File: config.mk
export PLATFORM = asap7
export DESIGN_NAME = data_register
export DESIGN_NICKNAME = d
export VERILOG_FILES = /design/src/rtl/data_register.sv
export SDC_FILE = /design/constraint.sdc
export NUM_CORES = 1
export LEC_CHECK = 0
export BUFFER_PORTS_ARGS = -buffer_cell BUFx4_ASAP7_75t_R
export CORE_MARGIN = 1.2
export CORE_UTILIZATION = 40
export CORNER = BC
export CTS_CLUSTER_DIAMETER = 30
export DETAILED_ROUTE_END_ITERATION = 6
export HOLD_SLACK_MARGIN = 2.0
export PLACE_DENSITY = 0.65
export SETUP_SLACK_MARGIN = 40.0
export SYNTH_ARGS = -nofsm -noshare
export SYNTH_HDL_FRONTEND = slang
export SYNTH_SLANG_ARGS = --single-unit
File: constraint.sdc
# times in ps, capacitances in fF
create_clock -name clk -period 100 [get_ports clk]
set_input_delay 5 -clock clk [delete_from_list [all_inputs] [get_ports clk]]
set_output_delay 5 -clock clk [all_outputs]
set_load 5 [all_outputs]
File: src/rtl/data_register.sv
// ---------------------------------------------------------------------------
// data_register
//   General-purpose clocked holding register for the stack-processor datapath
//   (PC, IR, ALU-out, stack pointer). Captures w_data on a rising clk edge
//   when regWrite is high, otherwise holds. r_data comes straight from the
//   storage flops, so there is no combinational path from any input.
//
// Ports
//   clk       in   1      system clock, rising edge
//   reset     in   1      synchronous, active-high; has priority over writes
//   regWrite  in   1      write enable
//   w_data    in   WIDTH  write data
//   r_data    out  WIDTH  stored value
// ---------------------------------------------------------------------------
module data_register #(
   parameter int unsigned WIDTH       = 16,
   parameter int unsigned RESET_VALUE = 0
) (
   input  logic             clk,
   input  logic             reset,
   input  logic             regWrite,
   input  logic [WIDTH-1:0] w_data,
   output logic [WIDTH-1:0] r_data
);

   localparam logic [WIDTH-1:0] RST_VAL = WIDTH'(RESET_VALUE);

   // Declaration initialiser gives a defined power-up value before any reset.
   logic [WIDTH-1:0] data_q = RST_VAL;

   // Storage: reset wins over write. A floating (Z/X) reset does not compare
   // equal to 1, so it falls through to the normal write/hold path.
   always_ff @(posedge clk) begin
      if (reset == 1'b1) begin
         data_q <= RST_VAL;
      end else if (regWrite == 1'b1) begin
         data_q <= w_data;
      end
   end

   assign r_data = data_q;

endmodule

File: asap7_excerpts/config.mk
# Excerpt of asap7/config.mk
# A value set with ?= is a default, which the design's own settings replace.
export DONT_USE_CELLS          = *x1p*_ASAP7* *xp*_ASAP7*
export DONT_USE_CELLS          += SDF* ICG*
export IO_PLACER_H             ?= M4
export IO_PLACER_V             ?= M5
export MIN_ROUTING_LAYER       ?= M2
export MIN_CLK_ROUTING_LAYER   ?= M4
export MAX_ROUTING_LAYER       ?= M7
File: asap7_excerpts/tech.lef
# Excerpt of asap7/lef/asap7_tech_1x_201209.lef
LAYER M1
  TYPE ROUTING ;
  DIRECTION VERTICAL ;
  PITCH 0.036 ;
  WIDTH 0.018 ;
END M1
LAYER M2
  TYPE ROUTING ;
  DIRECTION HORIZONTAL ;
  WIDTH 0.018 ;
  PITCH 0.045 0.036 ;
END M2
LAYER M3
  TYPE ROUTING ;
  DIRECTION VERTICAL ;
  PITCH 0.036 ;
  WIDTH 0.018 ;
END M3
LAYER M4
  TYPE ROUTING ;
  DIRECTION HORIZONTAL ;
  PITCH 0.048 ;
  WIDTH 0.024 ;
END M4
LAYER M5
  TYPE ROUTING ;
  DIRECTION VERTICAL ;
  PITCH 0.048 ;
  WIDTH 0.024 ;
END M5
LAYER M6
  TYPE ROUTING ;
  DIRECTION HORIZONTAL ;
  PITCH 0.064 ;
  WIDTH 0.032 ;
END M6
LAYER M7
  TYPE ROUTING ;
  DIRECTION VERTICAL ;
  PITCH 0.064 ;
  WIDTH 0.032 ;
  TYPE ROUTING ;
  DIRECTION VERTICAL ;
END M7
# Excerpt of asap7/lef/asap7sc7p5t_28_R_1x_220121a.lef
SITE asap7sc7p5t
  CLASS CORE ;
  SIZE 0.054 BY 0.270 ;
END asap7sc7p5t
File: asap7_excerpts/setRC.tcl
# Excerpt of asap7/setRC.tcl
# kohm/um and fF/um, for estimates until the routed wires are extracted.
set_layer_rc -layer M2 -resistance 4.62311E-02 -capacitance 1.84542E-01
set_layer_rc -layer M3 -resistance 3.63251E-02 -capacitance 1.53955E-01
set_layer_rc -layer M4 -resistance 2.03083E-02 -capacitance 1.89434E-01
set_layer_rc -layer M5 -resistance 1.93005E-02 -capacitance 1.71593E-01
set_layer_rc -layer M6 -resistance 1.18619E-02 -capacitance 1.76146E-01
set_layer_rc -layer M7 -resistance 1.25311E-02 -capacitance 1.47030E-01
set_wire_rc -signal -resistance 3.23151E-02 -capacitance 1.73323E-01
set_wire_rc -clock -resistance 5.13971E-02 -capacitance 1.44549E-01
File: asap7_excerpts/cells.lib
/* Parts of the Liberty data used for synthesis and timing (excerpt, values as in the source).
   Cells: for some kinds of gate, the type with the most total area after synthesis of run 1. Some
   cells of the worst setup path after layout of run 1 are included. Delay tables are given for some
   arcs of that path. The other tables are samples, cut to their first index points. Units and
   nominal conditions, the same in each file, are given once. Everything else is left out. */
/* asap7/lib/NLDM/asap7sc7p5t_AO_RVT_FF_nldm_211120.lib.gz */
library (asap7sc7p5t_AO_RVT_FF_nldm_211120) {
  delay_model : table_lookup;
  capacitive_load_unit (1,ff);
  leakage_power_unit : "1pW";
  time_unit : "1ps";
  voltage_unit : "1V";
  nom_temperature : 0;
  nom_voltage : 0.77;
  operating_conditions (PVT_0P77V_0C) {
    process : 1;
    temperature : 0;
    voltage : 0.77;
  }
  cell (AOI21x1_ASAP7_75t_R) {
    area : 0.11664;
    leakage_power () {
      value : 80.7926;
    }
    pin (Y) {
      direction : output;
      function : "(!A1 * !B) + (!A2 * !B)";
    }
    pin (A1) {
      direction : input;
      capacitance : 1.23979;
      rise_capacitance : 1.22328;
      fall_capacitance : 1.23979;
    }
    pin (A2) {
      direction : input;
      capacitance : 1.08977;
      rise_capacitance : 1.08884;
      fall_capacitance : 1.08977;
    }
    pin (B) {
      direction : input;
      capacitance : 1.24162;
      rise_capacitance : 1.24162;
      fall_capacitance : 1.23913;
    }
  }
}
/* asap7/lib/NLDM/asap7sc7p5t_INVBUF_RVT_FF_nldm_220122.lib.gz */
library (asap7sc7p5t_INVBUF_RVT_FF_nldm_211120) {
  lu_table_template (delay_template_7x7_x1) {
    variable_1 : input_net_transition;
    variable_2 : total_output_net_capacitance;
  }
  cell (BUFx6f_ASAP7_75t_R) {
    area : 0.1458;
    pin (Y) {
      direction : output;
      function : "A";
      timing () {
        related_pin : "A";
        timing_sense : positive_unate;
        timing_type : combinational;
        cell_rise (delay_template_7x7_x1) {
          index_1 ("5, 10, 20, 40, 80, 160, 320");
          index_2 ("2.88, 5.76, 11.52, 23.04, 46.08, 92.16, 184.32");
          values ( \
            "11.1796, 12.8783, 15.8158, 21.211, 31.6714, 52.4367, 93.878", \
            "12.7552, 14.4453, 17.3573, 22.7503, 33.1754, 54.0266, 95.4381", \
            "15.2904, 17.0001, 19.9247, 25.3504, 35.7968, 56.5456, 97.9057", \
            "18.7636, 20.5212, 23.5191, 28.9429, 39.4394, 60.216, 101.649", \
            "23.2679, 25.1298, 28.2278, 33.6601, 44.03, 64.9119, 106.453", \
            "28.7549, 30.8306, 34.1025, 39.6278, 50.11, 70.8639, 112.367", \
            "34.8474, 37.2272, 40.9109, 46.8083, 57.3144, 77.7961, 119.399" \
          );
        }
      }
    }
    pin (A) {
      direction : input;
      capacitance : 1.33316;
      rise_capacitance : 1.33316;
      fall_capacitance : 1.32962;
    }
  }
  cell (INVx1_ASAP7_75t_R) {
    area : 0.04374;
    pin (Y) {
      direction : output;
      function : "!A";
      timing () {
        related_pin : "A";
        timing_sense : negative_unate;
        timing_type : combinational;
        cell_rise (delay_template_7x7_x1) {
          index_1 ("5, 10, 20, 40, 80, 160, 320");
          index_2 ("0.72, 1.44, 2.88, 5.76, 11.52, 23.04, 46.08");
          values ( \
            "5.14806, 7.10554, 10.9386, 18.4988, 33.611, 63.8098, 124.057", \
            "6.61307, 8.77241, 12.5882, 20.1878, 35.2695, 65.3812, 125.717", \
            "8.68634, 11.5546, 16.0743, 23.6779, 38.7117, 68.7532, 129.057", \
            "11.5826, 15.3862, 21.4407, 30.6086, 45.8807, 76.0423, 136.01", \
            "15.5679, 20.7902, 28.861, 41.2033, 59.6935, 89.9615, 149.886", \
            "21.3729, 28.3053, 39.0587, 55.8996, 80.5968, 117.616, 178.899", \
            "30.1036, 39.2435, 53.6985, 75.924, 109.691, 159.007, 233.942" \
          );
        }
      }
    }
    pin (A) {
      direction : input;
      capacitance : 0.683716;
      rise_capacitance : 0.683678;
      fall_capacitance : 0.683716;
    }
  }
}
/* asap7/lib/NLDM/asap7sc7p5t_SIMPLE_RVT_FF_nldm_211120.lib.gz */
library (asap7sc7p5t_SIMPLE_RVT_FF_nldm_250407) {
  cell (NAND2x1_ASAP7_75t_R) {
    area : 0.08748;
    cell_leakage_power : 73.0228;
    leakage_power () {
      value : 73.0228;
    }
    pin (Y) {
      direction : output;
      function : "(!A) + (!B)";
    }
    pin (A) {
      direction : input;
      capacitance : 1.07898;
      rise_capacitance : 1.07898;
      fall_capacitance : 1.04531;
    }
    pin (B) {
      direction : input;
      capacitance : 1.08055;
      rise_capacitance : 1.07894;
      fall_capacitance : 1.08055;
    }
  }
  cell (OR2x2_ASAP7_75t_R) {
    area : 0.08748;
    cell_leakage_power : 106.799;
    leakage_power () {
      value : 106.799;
    }
    pin (Y) {
      direction : output;
      function : "(A) + (B)";
    }
    pin (A) {
      direction : input;
      capacitance : 0.574119;
      rise_capacitance : 0.561511;
      fall_capacitance : 0.574119;
    }
    pin (B) {
      direction : input;
      capacitance : 0.572042;
      rise_capacitance : 0.572042;
      fall_capacitance : 0.571471;
    }
  }
}
/* asap7/lib/NLDM/asap7sc7p5t_SEQ_RVT_FF_nldm_220123.lib */
library (asap7sc7p5t_SEQ_RVT_FF_nldm_220123) {
  lu_table_template (delay_template_7x7) {
    variable_1 : input_net_transition;
    variable_2 : total_output_net_capacitance;
  }
  power_lut_template (passive_power_template_7x1) {
    variable_1 : input_transition_time;
  }
  cell (DFFHQNx1_ASAP7_75t_R) {
    area : 0.2916;
    leakage_power () {
      value : 150.698;
    }
    pin (QN) {
      direction : output;
      function : "IQN";
      timing () {
        related_pin : "CLK";
        timing_sense : non_unate;
        timing_type : rising_edge;
        cell_fall (delay_template_7x7) {
          index_1 ("5, 10, 20, 40, 80, 160, 320");
          index_2 ("0.72, 1.44, 2.88, 5.76, 11.52, 23.04, 46.08");
          values ( \
            "32.221, 35.789, 41.5655, 50.4255, 65.2031, 92.4605, 145.878", \
            "33.746, 37.3171, 43.095, 51.954, 66.7169, 93.9906, 147.409", \
            "36.461, 40.0331, 45.8049, 54.6668, 69.46, 96.7046, 150.123", \
            "40.3932, 43.9543, 49.7248, 58.5865, 73.3693, 100.627, 154.045", \
            "45.564, 49.1282, 54.8955, 63.7651, 78.5317, 105.809, 159.231", \
            "52.3004, 55.8437, 61.6145, 70.4879, 85.2735, 112.537, 165.966", \
            "60.604, 64.1543, 69.9242, 78.7897, 93.5819, 120.861, 174.31" \
          );
        }
      }
    }
    pin (CLK) {
      direction : input;
      capacitance : 0.52201;
      rise_capacitance : 0.517449;
      fall_capacitance : 0.52201;
      internal_power () {
        when : "(!D * !QN)";
        fall_power (passive_power_template_7x1) {
          index_1 ("5, 10");
          values ( \
            "0.729938, 0.724046" \
          );
        }
      }
    }
    pin (D) {
      direction : input;
      capacitance : 0.62135;
      rise_capacitance : 0.62135;
      fall_capacitance : 0.619256;
    }
    ff (IQN,IQNN) {
      clocked_on : "CLK";
      next_state : "!D";
    }
  }
}
# Yosys cells after proc, flatten, opt, wreduce, memory -nomap -nowiden

Index checks and enable logic that the tools add are counted.
W data, S select, Z words.

Word-level logic and storage cells: 1
Input port bits: 19
Register bits after elaboration: 16
Output and inout bits: 16

# Depth between registers and ports, before layout

Gate-level depths: netlist of run 1.

Word-level depth: 0
Depth in mapped cells: 3
Depth with buffers taken out: 2

# Worst setup path before layout of run 1

No wires, ideal clock.

Kind: register to register
Start: reg, netlist name r_data[13]
End: reg data_q[13] (netlist: r_data[13])
Library setup time: 15.0 ps
Data arrival time: 66.0 ps
Cell stages (with the launch flop): 3
Data required time: 85.0 ps
Period minus slack after synthesis: 81.1 ps
Setup slack: 18.9 ps
Path buffers: 0
Path through: DFFHQNx1 OR2x4 AOI21x1

RTL lines:

| element                | RTL line | RTL |
|---|---|---|
| end signal: assignment | 37       | `data_q <= w_data;` |
| end: declaration       | 29       | `logic [WIDTH-1:0] data_q = RST_VAL;` |

# Worst setup path in the final report of run 1

Start: reg data_q[6] (netlist: r_data[6])
End: out r_data[6]

RTL lines:

| element          | RTL line | RTL |
|---|---|---|
| end: declaration | 23       | `output logic [WIDTH-1:0] r_data` |

No word-level cell between the ends.

# The excerpt's cells in the synthesized netlist of run 1

Instances and area:

| cell            | count | area (um^2) |
|---|---|---|
| DFFHQNx1        | 16    | 4.666 |
| AOI21x1         | 16    | 1.866 |
| NAND2x1         | 16    | 1.400 |
| OR2x2           | 14    | 1.225 |
| INVx1           | 16    | 0.700 |
| BUFx6f          | 4     | 0.583 |
| other types (2) | 3     | 0.350 |
| all cells       | 85    | 10.789 |

# Worst setup path after layout of run 1, arc by arc

With extracted wires. A load is pins plus wire; the timer also models wire resistance, so a delay can differ from the table's value at that load.

Kind: register to output
Launch clock arrival: 31.2 ps

Arcs:

| cell     | arc       | edges        | input wire delay (ps) | input transition (ps) | load (fF) | arc delay (ps) | output arrival (ps) |
|---|---|---|---|---|---|---|---|
| DFFHQNx1 | CLK to QN | rise to fall | 0.0                   | 20.0                  | 1.48      | 40.2           | 71.4 |
| INVx1    | A to Y    | fall to rise | 0.1                   | 17.6                  | 1.53      | 11.1           | 82.6 |
| BUFx6f   | A to Y    | rise to rise | 0.2                   | 13.9                  | 5.34      | 14.8           | 97.6 |

Data arrival time: 98.5 ps
Data required time: 95.0 ps
Setup slack: -3.5 ps

==> results of run 1 <==
layer usage:
metal	vias to the layer above	wire length, microns	track usage
M5	0	21	0.0336
M4	21	16	0.0228
M1	366	-	-
M7	-	0	0
M3	37	91	0.0832
M6	0	0	0
M2	403	73	0.0865
worst register-to-register path, stage delays in order (launching register included):
cell	delay, ps
DFFHQNx1	40
BUFx3	16
OR2x6	17
AOI21x1	8
stage by stage:
step	cells	hold slack, ps	area [sq um]
after floorplan	85	7.93	10.9
after global placement	150	26.1	14.7
after detailed placement	150	26.5	14.7
after CTS	174	2.08	17.2
after global routing	179	2.01	17.6
final	179	2.06	17.6
area by class of cell:
class / count / area, sq um / share of cell area
Clock buffer: 3 / 0.219 / 0.0124
Inverter: 16 / 0.700 / 0.0398
Multi-Input combinational cell: 48 / 4.84 / 0.276
Sequential cell: 16 / 4.67 / 0.266
Timing Repair Buffer: 60 / 6.09 / 0.347
Tap cell: 36 / 1.05 / 0.0598
synth_stat cells:
| master | count |
|---|---|
| INVx1 | 16 |
| BUFx4f | 1 |
| DFFHQNx1 | 16 |
| NAND2x1 | 16 |
| BUFx6f | 4 |
| OR2x4 | 2 |
| OR2x2 | 14 |
| AOI21x1 | 16 |
worst paths after layout:
check / startpoint / slack [ps] / cells past startpoint / endpoint
worst max register to register: r_data[15]$_SDFFE_PP0P_ / 10 / 3 / r_data[15]$_SDFFE_PP0P_
worst min-delay path: w_data[12] / 2 / 4 / r_data[12]$_SDFFE_PP0P_
worst max-delay path: r_data[6]$_SDFFE_PP0P_ / -3 / 2 / r_data[6]
worst min register to register: r_data[0]$_SDFFE_PP0P_ / 48 / 2 / r_data[0]$_SDFFE_PP0P_
logic make-up after synthesis:
| family | synth area share |
|---|---|
| AOI/OAI and AO/OA | 0.173 |
| buffers and inverters | 0.130 |
| DFF | 0.432 |
| and+or+nand+nor | 0.265 |
where the power goes:
part / leakage, uW / internal [uW] / switching [uW] / total, uW
combinational: 0.00924 / 89.6 / 72.3 / 162
clock: 0.000130 / 41.0 / 71.9 / 113
sequential: 0.00259 / 254 / 6.98 / 261
total: 0.0120 / 385 / 151 / 536
what timing repair did:
action                                 in CTS  in global routing
gates resized for setup                    32                  0
hold buffers                               20                  4
endpoints found under the hold margin      16                  4
gates cloned                                0                  0
setup endpoints to repair                  32                 32
setup buffers                               1                  1
==> metrics.yaml, run 1 <==
timing:
  fin_setup_tns_ps: -29.0
  setup_viol: 16
  rsz0062_at_grt: "yes"
  period_share: 1.03
  worst_slack_ps: -3.49
  worst_slew_pin_slew_ps: 58.2
  hold_viol: 0
  fin_skew_ps: 0
  drv_slew: 0
  slew_headroom: 0.818
  max_freq_mhz: 9660
  final.min_clock_period_ps: 103
detailed_routing:
  final_antenna_net_count: 0
  vias: 827
  vias_per_cell: 4.62
  detail_route.first_pass.iterations: 2
  drc_errors: 0
  drt-total-wl_microns: 204
  wl_per_cell_microns: 1.14
  drt-initial-drc-count: 6
global_route:
  grt_pass1_vias: 890
  grt_overflow: 0
  grt_pass1_wl_microns: 342
  grt_use_total: 0.0455
  grt_start_max_net_pins: 33
cells_and_area:
  syn2layout_area_growth_pct: 62.8
  nFillCells: 136
  final_common_cell: "BUFx2"
  drive_gt1_frac: 0.552
  antenna_cells: 0
  finalNetCount: 164
  layout_common_cells: "BUFx2 (27), BUFx4 (18)"
  fin_util: 0.705
  largest_reg_flops: 16
run_status:
  failed_checks: "negative setup slack"
  status: "finished, violations left"
clock_network:
  worstSkewPairLatency_ps: 31
  cts_tree: "done"
  cts-root-buf: "BUFx2"
  clkSinkCount: 16
  clk_pin_slew_ps: 20
  htree_levels: 1
  cts_made_buffers: 3
  cts_buffer_depth: 2
flow_run:
  max_cap_viol_count: 0
floorplanning:
  dieWidth_microns: 7.59
  rows: 18
  core_sq_um: 24.9
  ios: 35
  die_h_microns: 7.59
  start_util: 0.433
  dieArea_sq_um: 57.7
hold_path:
  hp-class: "input port to register"
yosys:
  ys_types: 8
  synth_largest_area_cell: "DFFHQNx1"
  synth_cells: 85
  syn-num-nets: 104
  syn_avg_cell_area_sq_um: 0.127
  synth_top_area_share: 0.432
  ys_seq_area_frac: 0.432
  synth-seq-cells: 16
  synth.area.top_cells: "DFFHQNx1 (43%), AOI21x1 (17%), NAND2x1 (13%)"
  yosys_warnings: 1
  netlist_area_sq_um: 10.8
setup_path:
  crit_slowest_cell: "DFFHQNx1"
  end_kind: "output pin"
  path_class: "register to output pin"
  cp-start-kind: "register"
  crit_path_cell_trace: "INVx1 > BUFx6f"
  crit_fanout: 2
  worst-endpoint-arrival_ps: 98
  crit_buf_inv: 2
  worstPathRequired_ps: 95
  critical-path-max-stage-delay_ps: 40
  crit_family: "flip-flops"
pwr:
  finalPower_uw: 536
  peakVddDrop_mv: 13.1
  power_density_mw_per_mm2: 30500
  leakage_uw: 0.0120
place:
  dp_slack_ps: 8.00
  numPortBuffers: 34
  place_hpwl_microns: 141
  gp_congestion: 0.473
Power figures use the tool's default switching activity.
==> inputs of run 2 (changes only) <==
--- a/config.mk
+++ b/config.mk
@@ -5,6 +5,7 @@
 export SDC_FILE = /design/constraint.sdc
 export NUM_CORES = 1
 export LEC_CHECK = 0
+export ABC_AREA = 1
 export BUFFER_PORTS_ARGS = -buffer_cell BUFx4_ASAP7_75t_R
 export CORE_MARGIN = 1.2
 export CORE_UTILIZATION = 40
@@ -12,7 +13,7 @@
 export CTS_CLUSTER_DIAMETER = 30
 export DETAILED_ROUTE_END_ITERATION = 6
 export HOLD_SLACK_MARGIN = 2.0
-export PLACE_DENSITY = 0.65
+export PLACE_DENSITY = 0.63
 export SETUP_SLACK_MARGIN = 40.0
 export SYNTH_ARGS = -nofsm -noshare
 export SYNTH_HDL_FRONTEND = slang
==> run 2 against run 1 <==
- the run still ends with negative setup slack unresolved
- via count grew 11%
- maximum frequency grew 2.2%
- total power grew 19%
- combinational power grew 59%
- die area grew 9.2%
- final area grew 22%
- sequential share of layout area shrank 4.7 points
- flip-flop and latch count is the same
- cell count grew 15%
- setup slack gained 2.2 ps
- global-route usage grew 0.59 points
- first-iteration DRC count shrank 17%
==> metrics.yaml, run 2 <==
yosys:
  synth_comb_area_leader: "simple AND/OR/NAND/NOR gates"
  synth_top_area_share: 0.380
  synthFlopType: "DFFHQNx1"
  synth_cells: 86
  yosysMostFrequentCell: "NOR2x2"
  synth_largest_area_cell: "DFFHQNx1"
  synth.area.top_cells: "DFFHQNx1 (38%), NOR2x2 (24%), OAI21x1 (15%)"
  ys_types: 10
  synth_fa_ha_area_frac: 0
  synth_compound_area_frac: 0.152
  syn-num-nets: 105
  synth-simple-area-share: 0.323
  synth_xor_area_frac: 0
  syn_avg_cell_area_sq_um: 0.143
  synthTopCellsByCount: "NOR2x2 (20), DFFHQNx1 (16), INVx1 (16), OAI21x1 (16), NOR2x1 (12)"
  yosys_warnings: 1
  async_flop_share: 0
  netlist_area_sq_um: 12.3
  synth-seq-cells: 16
  ys_seq_area_frac: 0.380
cells_and_area:
  drive_gt1_frac: 0.737
  antenna_cells: 0
  finalNetCount: 188
  syn2layout_area_growth_pct: 74.3
  instances_no_fill: 205
  largest_reg_flops: 16
  layout_common_cells: "BUFx2 (25), BUFx6f (21), BUFx3 (21)"
  fin_util: 0.764
  final_common_cell: "BUFx2"
setup_path:
  end_kind: "output pin"
  cp-start-kind: "register"
  ff2ff_setup_slack_ps: 2
  path_class: "register to output pin"
  worstPathRequired_ps: 95
  crit_fanout: 2
  worst-endpoint-arrival_ps: 96
global_route:
  grt_start_max_net_pins: 17
  grt_pass1_wl_microns: 400
  grt_use_total: 0.0514
  grt_pass1_vias: 967
  grt_overflow: 0
timing:
  slew_headroom: 0.865
  drv_slew: 0
  fin_skew_ps: 0
  rsz0062_at_grt: "yes"
  hold_viol: 0
  whs_ps: 2.97
  setup_viol: 8
  final.min_clock_period_ps: 101
  worst_slew_pin_slew_ps: 43.1
  period_share: 1.01
  worst_slack_ps: -1.29
  max_freq_mhz: 9870
detailed_routing:
  drc_errors: 0
  wl_per_cell_microns: 1.18
  final_antenna_net_count: 0
  drt-initial-drc-count: 5
  detail_route.first_pass.iterations: 2
  vias_per_cell: 4.48
  drt-total-wl_microns: 242
  vias: 918
place:
  dp_slack_ps: 13.9
  gp_congestion: 0.464
  place_hpwl_microns: 166
  placed_cells: 156
  numPortBuffers: 34
clock_network:
  cts-root-buf: "BUFx2"
  cts_buffer_depth: 2
  cts_made_buffers: 3
  clk_pin_slew_ps: 20
  clkSinkCount: 16
  htree_levels: 1
  worstSkewPairLatency_ps: 31
  cts_tree: "done"
floorplanning:
  start_util: 0.438
  dieArea_sq_um: 63.0
  core_sq_um: 28.0
  ios: 35
  die_h_microns: 7.94
  rows: 19
  dieWidth_microns: 7.94
pwr:
  leakage_uw: 0.0135
  peakVddDrop_mv: 12.4
  power_density_mw_per_mm2: 29800
flow_run:
  max_cap_viol_count: 0
hold_path:
  hp-class: "input port to register"
run_status:
  failed_checks: "negative setup slack"
  status: "finished, violations left"
-- run 2: cell count changes in the layout (fill, tap and decap cells not counted), sizes merged --
cell / previous run / this run
NAND2: 16 / 0
OAI21: 0 / 16
INV: 16 / 18
OR2: 16 / 0
BUF: 63 / 85
AOI21: 16 / 0
NOR2: 0 / 32
-- run 2: cell type report --
class | instances | area (sq um)
Inverter | 18 | 1.21
Clock buffer | 3 | 0.219
Tap cell | 38 | 1.11
Timing Repair Buffer | 82 | 8.34
Fill cell | 159 | 6.60
Multi-Input combinational cell | 48 | 5.83
Sequential cell | 16 | 4.67
-- run 2: critical path, stage by stage, from the launching register on --
cell      delay (ps)
DFFHQNx1          41
INVx2              8
BUFx6f            14
-- run 2: cell families (layout without fill, tap and decap cells) --
group / after synthesis / after routing
AO/OA/AOI/OAI: 16 / 16
buffers and inverters: 22 / 103
flip-flops: 16 / 16
AND/OR/NAND/NOR: 32 / 32
-- run 2: path summary, 6_finish.rpt --
| path | startpoint | endpoint | cells past startpoint |
|---|---|---|---|
| worst max-delay path | r_data[14]$_SDFFE_PP0P_ | r_data[14] | 2 |
| worst min-delay path | w_data[8] | r_data[8]$_SDFFE_PP0P_ | 4 |
| worst max register to register | r_data[14]$_SDFFE_PP0P_ | r_data[14]$_SDFFE_PP0P_ | 5 |
| worst min register to register | r_data[13]$_SDFFE_PP0P_ | r_data[13]$_SDFFE_PP0P_ | 4 |
-- run 2: timing repair --
item,CTS,global route
resized for setup,32,4
pin swaps,2,3
endpoints found under the hold margin,16,3
setup endpoints to repair,32,32
setup buffers,14,10
hold buffers,19,3
-- run 2: stage by stage --
stage	cell area (sq um)	setup TNS, ps	total power (uW)
finish	21.4	-5.26	637
global route	21.4	-73.4	659
CTS	20.0	-16.9	619
detailed placement	16.5	0	455
global placement	16.5	0	454
floorplan	12.5	0	396
-- run 2: where the power goes --
group,switching [uW],internal (uW),total [uW]
combinational,121,136,258
sequential,8.42,256,265
clock,73.8,41.0,115
-- run 2: metal layers --
layer	vias to the layer above	global-route usage	routed length, microns
M7	-	0	0
M6	0	0	0
M5	0	0.0266	20
M4	24	0.0287	24
M3	40	0.109	122
M2	440	0.0869	75
M1	414	-	-
==> inputs of run 3 (changes only) <==
--- a/config.mk
+++ b/config.mk
@@ -7,6 +7,7 @@
 export LEC_CHECK = 0
 export ABC_AREA = 1
 export BUFFER_PORTS_ARGS = -buffer_cell BUFx4_ASAP7_75t_R
+export CORE_ASPECT_RATIO = 1.1
 export CORE_MARGIN = 1.2
 export CORE_UTILIZATION = 40
 export CORNER = BC
==> run 3 against run 2 <==
- the run still ends with negative setup slack unresolved
- routed wire length down 1.2%
- cell count down 0.98%
- via count up 0.98%
- core utilization down 1.3 points
- total power down 1.7%
- register-to-register slack about the same
- final area down 1.7%
- flip-flop and latch count unchanged
- largest power group unchanged
==> metrics.yaml, run 3 (synthesis results as in run 2) <==
run_status:
  status: "finished, violations left"
  failed_checks: "negative setup slack"
timing:
  period_share: 1.01
  drv_slew: 0
  worst_slew_pin_slew_ps: 45.9
  worst_slack_ps: -1.26
  hold_viol: 0
  fin_setup_tns_ps: -2.61
  slew_headroom: 0.857
  fin_skew_ps: 0
  rsz0062_at_grt: "yes"
  final.min_clock_period_ps: 101
  max_freq_mhz: 9880
  setup_viol: 4
cells_and_area:
  syn2layout_area_growth_pct: 71.3
  largest_reg_flops: 16
  drive_gt1_frac: 0.730
  finalNetCount: 184
  fin_util: 0.751
  layout_common_cells: "BUFx2 (22), BUFx3 (22), NOR2x2 (20)"
  fin_area_sq_um: 21.0
  nFillCells: 156
  antenna_cells: 0
place:
  gp_congestion: 0.451
  dpl_cell_area_sq_um: 16.5
  numPortBuffers: 34
  place_hpwl_microns: 162
  dp_slack_ps: 12.5
hold_path:
  hp-class: "input port to register"
  min-delay-start: "reset"
  hold_depth: 4
  min_to: "r_data[15]$_SDFFE_PP0P_"
setup_path:
  cp-start-kind: "register"
  reg2reg_depth: 5
  critical-path-max-stage-delay_ps: 41
  ff2ff_setup_slack_ps: 2
  reg2reg_to: "r_data[14]$_SDFFE_PP0P_"
  worst-endpoint-arrival_ps: 96
  crit_path_cell_trace: "INVx2 > BUFx6f"
  rr_startpoint: "r_data[14]$_SDFFE_PP0P_"
  path_class: "register to output pin"
  end_kind: "output pin"
  crit_slowest_cell: "DFFHQNx1"
  crit_fanout: 2
  worstPathRequired_ps: 95
clock_network:
  cts_tree: "done"
  cts-root-buf: "BUFx2"
  clkSinkCount: 16
  worstSkewPairLatency_ps: 31
  cts_buffer_depth: 2
  cts_made_buffers: 3
  htree_levels: 1
  clk_pin_slew_ps: 19
global_route:
  grt_pass1_wl_microns: 387
  grt.busiest_layer: "M3"
  m3_usage: 0.0962
  grt_use_total: 0.0488
  grt_overflow: 0
  use_m2: 0.0914
  grt_pass1_vias: 932
  grt_start_max_net_pins: 17
  grt_use_m4: 0.0236
flow_run:
  max_cap_viol_count: 0
floorplanning:
  dieArea_sq_um: 63.0
  dieWidth_microns: 7.68
  die_h_microns: 8.21
  ios: 35
  rows: 20
  start_util: 0.438
  core_sq_um: 28.0
detailed_routing:
  final_antenna_net_count: 0
  wl_per_cell_microns: 1.18
  drt-total-wl_microns: 239
  detail_route.first_pass.iterations: 2
  drt-initial-drc-count: 5
  drc_errors: 0
  vias_per_cell: 4.57
  vias: 927
pwr:
  power_density_mw_per_mm2: 29800
  peakVddDrop_mv: 16.3
  leakage_uw: 0.0131
  finalPower_uw: 627
-- run 3: worst max-delay path: cells and delay by family (launching register included) --
kind | cells | cell delay [ps]
flip-flops | 1 | 41
buffers and inverters | 2 | 23
-- run 3: layer usage --
metal | wire, microns | vias up
M6 | 0 | 0
M3 | 110 | 48
M7 | 0 | -
M5 | 20 | 0
M2 | 88 | 452
M1 | - | 406
M4 | 19 | 21
-- run 3: power by group --
part	internal, uW	total, uW	switching (uW)
combinational	131	251	120
sequential	257	265	8.50
clock	40.9	110	69.4
total	429	627	198
-- run 3: final cells by class --
type | instances | area [sq um] | share of cell area
Clock buffer | 3 | 0.219 | 0.0104
Sequential cell | 16 | 4.67 | 0.222
Tap cell | 40 | 1.17 | 0.0555
Multi-Input combinational cell | 48 | 5.83 | 0.278
Timing Repair Buffer | 78 | 7.92 | 0.377
Inverter | 18 | 1.21 | 0.0576
-- run 3: how the worst max path moves through the flow --
stage / from / endpoint / depth (start not counted)
after CTS: r_data[12]$_SDFFE_PP0P_ / r_data[12] / 2
after global placement: regWrite / r_data[9]$_SDFFE_PP0P_ / 4
after floorplan: r_data[10]$_SDFFE_PP0P_ / r_data[10]$_SDFFE_PP0P_ / 3
after global routing: r_data[12]$_SDFFE_PP0P_ / r_data[12] / 2
final: r_data[12]$_SDFFE_PP0P_ / r_data[12] / 2
after detailed placement: regWrite / r_data[8]$_SDFFE_PP0P_ / 4
-- run 3: through the flow --
| step | std cells | hold slack, ps |
|---|---|---|
| finish | 203 | 3.11 |
| global route | 203 | 2.24 |
| CTS | 192 | 2.34 |
| detailed placement | 158 | 27.4 |
| global placement | 158 | 27.2 |
| floorplan | 86 | 8.50 |
-- run 3: repair_timing --
action / CTS / global route
hold buffers: 16 / 3
pin swaps: 1 / 0
gates resized for setup: 32 / 3
endpoints found under the setup margin: 32 / 32
setup buffers: 15 / 8
hold endpoints to repair: 16 / 3
